===== config.mk =====
export PLATFORM = asap7
export DESIGN_NAME = alu_operand_stage
export DESIGN_NICKNAME = d
export VERILOG_FILES = /design/src/rtl/alu_pkg.sv /design/src/rtl/reg_file_2r1w.sv /design/src/rtl/alu_operand_stage.sv
export SDC_FILE = /design/constraint.sdc
export NUM_CORES = 2
export LEC_CHECK = 0
export CAP_MARGIN = 20
export CELL_PAD_IN_SITES_DETAIL_PLACEMENT = 2
export CELL_PAD_IN_SITES_GLOBAL_PLACEMENT = 2
export CORE_MARGIN = 1
export CORE_UTILIZATION = 30
export CORNER = TC
export DETAILED_ROUTE_END_ITERATION = 8
export DONT_BUFFER_PORTS = 1
export GPL_TIMING_DRIVEN = 0
export HOLD_SLACK_MARGIN = 12.0
export PLACE_DENSITY_LB_ADDON = 0.15
export RECOVER_POWER = 100
export SYNTH_ARGS = -nofsm -noshare
export SYNTH_HDL_FRONTEND = slang
export SYNTH_SLANG_ARGS = --single-unit
export TNS_END_PERCENT = 50

===== constraint.sdc =====
# times in ps, capacitances in fF
create_clock -name clk -period 394 [get_ports clk]
set_input_delay 59.1 -clock clk [delete_from_list [all_inputs] [get_ports clk]]
set_output_delay 59.1 -clock clk [all_outputs]
set_load 2 [all_outputs]

===== src/rtl/alu_pkg.sv =====
// rtl/alu_pkg.sv - shared ALU opcode constants, widths and opcode legality check
package alu_pkg;

   localparam int XLEN   = 32;
   localparam int REG_AW = 5;

   localparam logic [2:0] ALU_AND = 3'b000;
   localparam logic [2:0] ALU_OR  = 3'b001;
   localparam logic [2:0] ALU_ADD = 3'b010;
   localparam logic [2:0] ALU_SUB = 3'b110;
   localparam logic [2:0] ALU_SLT = 3'b111;

   // True for the five opcodes the ALU implements; 011, 100 and 101 are holes.
   function automatic logic alu_op_legal(input logic [2:0] op);
      logic legal;
      legal = 1'b0;
      case (op)
         ALU_AND, ALU_OR, ALU_ADD, ALU_SUB, ALU_SLT: legal = 1'b1;
         default:                                    legal = 1'b0;
      endcase
      return legal;
   endfunction

endpackage


===== src/rtl/reg_file_2r1w.sv =====
// rtl/reg_file_2r1w.sv - architectural register file, two async read ports, one sync write port
module reg_file_2r1w #(
   parameter int XLEN = 32,
   parameter int NREG = 32,
   parameter int AW   = $clog2(NREG)
) (
   input  logic            clk,
   input  logic            rst_n,
   input  logic [AW-1:0]   rd_addr1,
   output logic [XLEN-1:0] rd_data1,
   input  logic [AW-1:0]   rd_addr2,
   output logic [XLEN-1:0] rd_data2,
   input  logic            wr_en,
   input  logic [AW-1:0]   wr_addr,
   input  logic [XLEN-1:0] wr_data
);

   logic [XLEN-1:0] regs [NREG];

   // Register storage: cleared on reset, x0 never written so its entry stays zero.
   always_ff @(posedge clk or negedge rst_n) begin
      if (!rst_n) begin
         for (int i = 0; i < NREG; i++) begin
            regs[i] <= '0;
         end
      end else if (wr_en && (wr_addr != '0)) begin
         regs[wr_addr] <= wr_data;
      end
   end

   // x0 is forced to zero on the read side as well, independent of storage contents.
   assign rd_data1 = (rd_addr1 == '0) ? '0 : regs[rd_addr1];
   assign rd_data2 = (rd_addr2 == '0) ? '0 : regs[rd_addr2];

endmodule


===== src/rtl/alu_operand_stage.sv =====
// rtl/alu_operand_stage.sv - ID/EX operand stage: register read, writeback bypass, one-slot output buffer
module alu_operand_stage #(
   parameter int XLEN = alu_pkg::XLEN,
   parameter int NREG = 32
) (
   input  logic                      clk,
   input  logic                      rst_n,
   input  logic                      flush,
   input  logic                      in_valid,
   output logic                      in_ready,
   input  logic [alu_pkg::REG_AW-1:0] in_rs1,
   input  logic [alu_pkg::REG_AW-1:0] in_rs2,
   input  logic [alu_pkg::REG_AW-1:0] in_rd,
   input  logic [XLEN-1:0]           in_imm,
   input  logic                      in_use_imm,
   input  logic [2:0]                in_op,
   output logic                      out_valid,
   input  logic                      out_ready,
   output logic [XLEN-1:0]           out_a,
   output logic [XLEN-1:0]           out_b,
   output logic [2:0]                out_op,
   output logic [alu_pkg::REG_AW-1:0] out_rd,
   output logic                      out_illegal,
   input  logic                      wb_en,
   input  logic [alu_pkg::REG_AW-1:0] wb_addr,
   input  logic [XLEN-1:0]           wb_data
);

   import alu_pkg::*;

   logic [XLEN-1:0] rf_a;
   logic [XLEN-1:0] rf_b;
   logic [XLEN-1:0] src_a;
   logic [XLEN-1:0] src_rs2;
   logic [XLEN-1:0] src_b;
   logic            accept;

   reg_file_2r1w #(
      .XLEN (XLEN),
      .NREG (NREG),
      .AW   (REG_AW)
   ) u_rf (
      .clk      (clk),
      .rst_n    (rst_n),
      .rd_addr1 (in_rs1),
      .rd_data1 (rf_a),
      .rd_addr2 (in_rs2),
      .rd_data2 (rf_b),
      .wr_en    (wb_en),
      .wr_addr  (wb_addr),
      .wr_data  (wb_data)
   );

   // Ready depends only on slot state and downstream ready, never on in_valid.
   assign in_ready = !out_valid || out_ready;
   assign accept   = in_valid && in_ready && !flush;

   // Operand selection: x0 wins over the bypass so a wb to x0 can never leak through.
   always_comb begin
      src_a   = '0;
      src_rs2 = '0;
      if (in_rs1 != '0) begin
         src_a = (wb_en && (wb_addr == in_rs1)) ? wb_data : rf_a;
      end
      if (in_rs2 != '0) begin
         src_rs2 = (wb_en && (wb_addr == in_rs2)) ? wb_data : rf_b;
      end
      src_b = in_use_imm ? in_imm : src_rs2;
   end

   // Output slot: flush beats accept, accept beats drain; fields hold while stalled.
   always_ff @(posedge clk or negedge rst_n) begin
      if (!rst_n) begin
         out_valid   <= 1'b0;
         out_a       <= '0;
         out_b       <= '0;
         out_op      <= '0;
         out_rd      <= '0;
         out_illegal <= 1'b0;
      end else if (flush) begin
         out_valid <= 1'b0;
      end else if (accept) begin
         out_valid   <= 1'b1;
         out_a       <= src_a;
         out_b       <= src_b;
         out_op      <= in_op;
         out_rd      <= in_rd;
         out_illegal <= !alu_op_legal(in_op);
      end else if (out_ready) begin
         out_valid <= 1'b0;
      end
   end

endmodule


==> impl_metrics.env <==
export IMPL_fmax_ghz=2.28
export IMPL_r2r_cells=9
export IMPL_cts_root_buf="BUFx16f"
export IMPL_wl_per_cell_um=6.45
export IMPL_synth_area_per_cell_um2=0.132
export IMPL_setup_viol=82
export IMPL_antenna_cells=0
export IMPL_hp_class="in -> async"
export IMPL_yosys_register_bits=1066
export IMPL_drtAntennaViolNets=0
export IMPL_numCtsBuffers=73
export IMPL_num_vias=91900
export IMPL_clock_sinks=1066
export IMPL_synthAdderAreaFrac=0
export IMPL_status="finished, violations left"
export IMPL_fp_coreArea_mm2=0.00316
export IMPL_arrival_ps=590
export IMPL_io_pins=169
export IMPL_grt_pass1_vias=72500
export IMPL_slew_headroom=-0.575
export IMPL_cts_max_level=3
export IMPL_start_kind="input pin"
export IMPL_synth_compound_area_share=0.271
export IMPL_r2r_end="out_b[25]"
export IMPL_die_area_mm2=0.00340
export IMPL_netlist_area_leader_share=0.425
export IMPL_synth_comb_area_leader="compound AO/OA/AOI/OAI gates"
export IMPL_final_setup_worst_slack_ps=-45.4
export IMPL_nets=8764
export IMPL_power_share_sequential=0.404
export IMPL_required_ps=544
export IMPL_clkTransAtPathRegs_ps=19
export IMPL_grt_setup_unrepaired="yes"
export IMPL_r2r_start="out_valid"
export IMPL_floorplan_initialDensity=0.301
export IMPL_drc_errors=0
export IMPL_critPathCaptureType="asynchronous set/reset pin"
export IMPL_p_leak_nw=716
export IMPL_ys_top_cells_by_area="DFFASRHQNx1 (42%), AO21x1 (15%), NOR2x1 (10%), NAND2x1 (5.5%), OA211x2 (5.4%)"
export IMPL_violations="max-capacitance violations, max-slew violations, negative setup slack"
export IMPL_p_sw_w=0.00428
export IMPL_synthToLayoutAreaGrowth_pct=13.5
export IMPL_period_needed_ps=439
export IMPL_yosys_area_top_type="DFFASRHQNx1"
export IMPL_critPathMaxFanout=84
export IMPL_yosys_warnings=1
export IMPL_drtIter0Drc=2713
export IMPL_power_frac_comb=0.315
export IMPL_die_h_um=58.3
export IMPL_slew_viol_final=465
export IMPL_timing_final_hold_violations=0
export IMPL_p_int_w=0.00783
export IMPL_grt_max_degree=194
export IMPL_finalWirelength_mm=60.3
export IMPL_p_per_area_mw_per_mm2=11200
export IMPL_place_inst=8901
export IMPL_vdd_drop_max_uv=3650
export IMPL_final_util=0.342
export IMPL_power_share_switching=0.354
export IMPL_insertion_delay_ps=129
export IMPL_dieWidth_um=58.3
export IMPL_viasPerCell=9.83
export IMPL_drtPass1Iterations=6
export IMPL_drive_above_1_share=0.257
export IMPL_synth_xor_area_frac=0.00169
export IMPL_tns_ps=-2495
export IMPL_maxCapViolCount=1
export IMPL_final_cells=9346
export IMPL_grt_ovfl_total=0
export IMPL_critPathLaunch="rst_n"
export IMPL_finalHoldWorstSlack_ps=18.5
export IMPL_netlist_area_um2=951
export IMPL_synthSimpleGateAreaFrac=0.226
export IMPL_fillers=18100
export IMPL_pwr_share_clk=0.280
export IMPL_std_cell_rows=208
export IMPL_grt_pass1_wl_mm=73.7
export IMPL_synth_cell_types=41
export IMPL_cts_tree="built"
export IMPL_place_port_buffers=0
export IMPL_path_class="in -> async"
export IMPL_post_route_period_util=1.12
export IMPL_track_usage=0.203
export IMPL_syn_inst=7203
export IMPL_seq_area_frac_synth=0.425
export IMPL_r2r_slack_ps=-5
export IMPL_worst_slew_pin_transition_ps=504
export IMPL_finClkSkew_ps=13.4
export IMPL_place_gp_congestion=0.753
export IMPL_hpwl_mm=44.2
export IMPL_power_w=0.0121
export IMPL_clockBufferDepth=4
## repair_timing
action / 4_1_cts / 5_1_grt
hold buffers: 308 / 5
endpoints found under the hold margin: 1528 / 67
gates cloned: 0 / 3
resized for setup: 1 / 8
setup buffers: 0 / 1
setup endpoints to repair: 1 / 106
## power by group through the flow
stage	registers, W	clock network [W]	logic (W)
2_1_floorplan	0.00468	0	0.00279
3_3_place_gp	0.00496	0	0.00345
3_5_place_dp	0.00492	0	0.00356
4_1_cts	0.00487	0.00338	0.00370
5_1_grt	0.00492	0.00348	0.00389
6_report	0.00490	0.00339	0.00382
## cell families after synthesis
logic type / Yosys count
AND/OR/NAND/NOR: 2430
XOR/XNOR: 10
flip-flops: 1066
buffers and inverters: 1164
AO/OA/AOI/OAI: 2532
other: 1
## worst max-delay path: stages
cell and delay, ps:
BUFx2 13, BUFx2 16, BUFx2 16, BUFx2 29, BUFx24 36, BUFx24 58
BUFx24 60, BUFx4 63
## how the worst max path moves through the flow
stage / end / depth (start not counted)
detailed placement: out_a[13] / 7
floorplan: out_b[4] / 9
global placement: u_rf.regs[151] / 0
global route: out_b[17] / 9
finish: u_rf.regs[23] / 8
CTS: out_b[3] / 9
## sequential cells by signal (all words and copies together) (netlist names)
register,count
u_rf.regs,992
out_a,32
out_b,32
out_rd,5
out_op,3
out_illegal,1
out_valid,1
## routing by layer
layer  wire length (um)  track usage
M6                  245      0.00584
M5                 3780       0.0800
M3                26900        0.385
M7                  135      0.00302
M2                19000        0.398
M4                10200        0.136
## through the flow
stage / setup WS, ps / instance area, um^2
5_1_grt: -2.11 / 1080
2_1_floorplan: 81.9 / 998
3_5_place_dp: -142 / 1020
4_1_cts: 5.22 / 1080
6_report: -45.4 / 1080
3_3_place_gp: -262 / 1020
## layout make-up
type,count,area [um^2],share of cell area
flip-flops and latches,1066,404,0.374
inverters,466,20.5,0.0190
well taps,626,18.3,0.0169
repair buffers,328,25.9,0.0239
plain buffers,697,52.5,0.0486
clock buffers,102,35.6,0.0330
tie cells,1066,46.6,0.0432
clock inverters,23,2.08,0.00193
multi-input cells,4972,474,0.439
## synthesized netlist by cell type, drive strengths merged
library cell and number:
AND2 431, AND3 61, AND4 28, AND5 20, AO21 1600, AO22 22, AO221 55, AO222 25
AO32 63, AO33 36, AOI21 16, AOI211 14, AOI22 112, AOI221 3, BUF 698, DFFASRHQN 1066
INV 466, NAND2 596, NOR2 1082, NOR3 1, OA21 83, OA211 439, OA22 25, OA222 7
OAI21 32, OR2 28, OR3 88, OR4 95, TIEHI 1, XNOR2 8, XOR2 2
## cells in the final DEF (no fill, tap or decap), types with 9 or more instances in the layout
cell | Yosys | routed
AO33x2 | 36 | 36
TIEHIx1 | 1 | 1066
AND2x2 | 430 | 430
AO222x2 | 25 | 25
INVx4 | 0 | 9
OA22x2 | 25 | 25
OR3x1 | 88 | 88
AOI211x1 | 14 | 14
OAI21x1 | 32 | 32
OR2x2 | 28 | 28
DFFASRHQNx1 | 1066 | 1066
BUFx16f | 0 | 9
AO221x1 | 55 | 55
OR4x1 | 95 | 93
OA21x2 | 83 | 83
AO21x1 | 1600 | 1600
BUFx6f | 9 | 10
AND5x1 | 20 | 20
NOR2x1 | 1082 | 1082
BUFx10 | 0 | 9
INVx3 | 3 | 10
BUFx3 | 46 | 50
AO32x1 | 63 | 63
INVx1 | 462 | 461
AND4x1 | 28 | 28
AND3x1 | 60 | 60
AO22x1 | 22 | 22
BUFx2 | 639 | 966
OA211x2 | 439 | 439
BUFx24 | 0 | 71
NAND2x1 | 595 | 595
AOI22x1 | 112 | 112
AOI21x1 | 16 | 16
No activity file was read; power rests on OpenSTA's default activity.
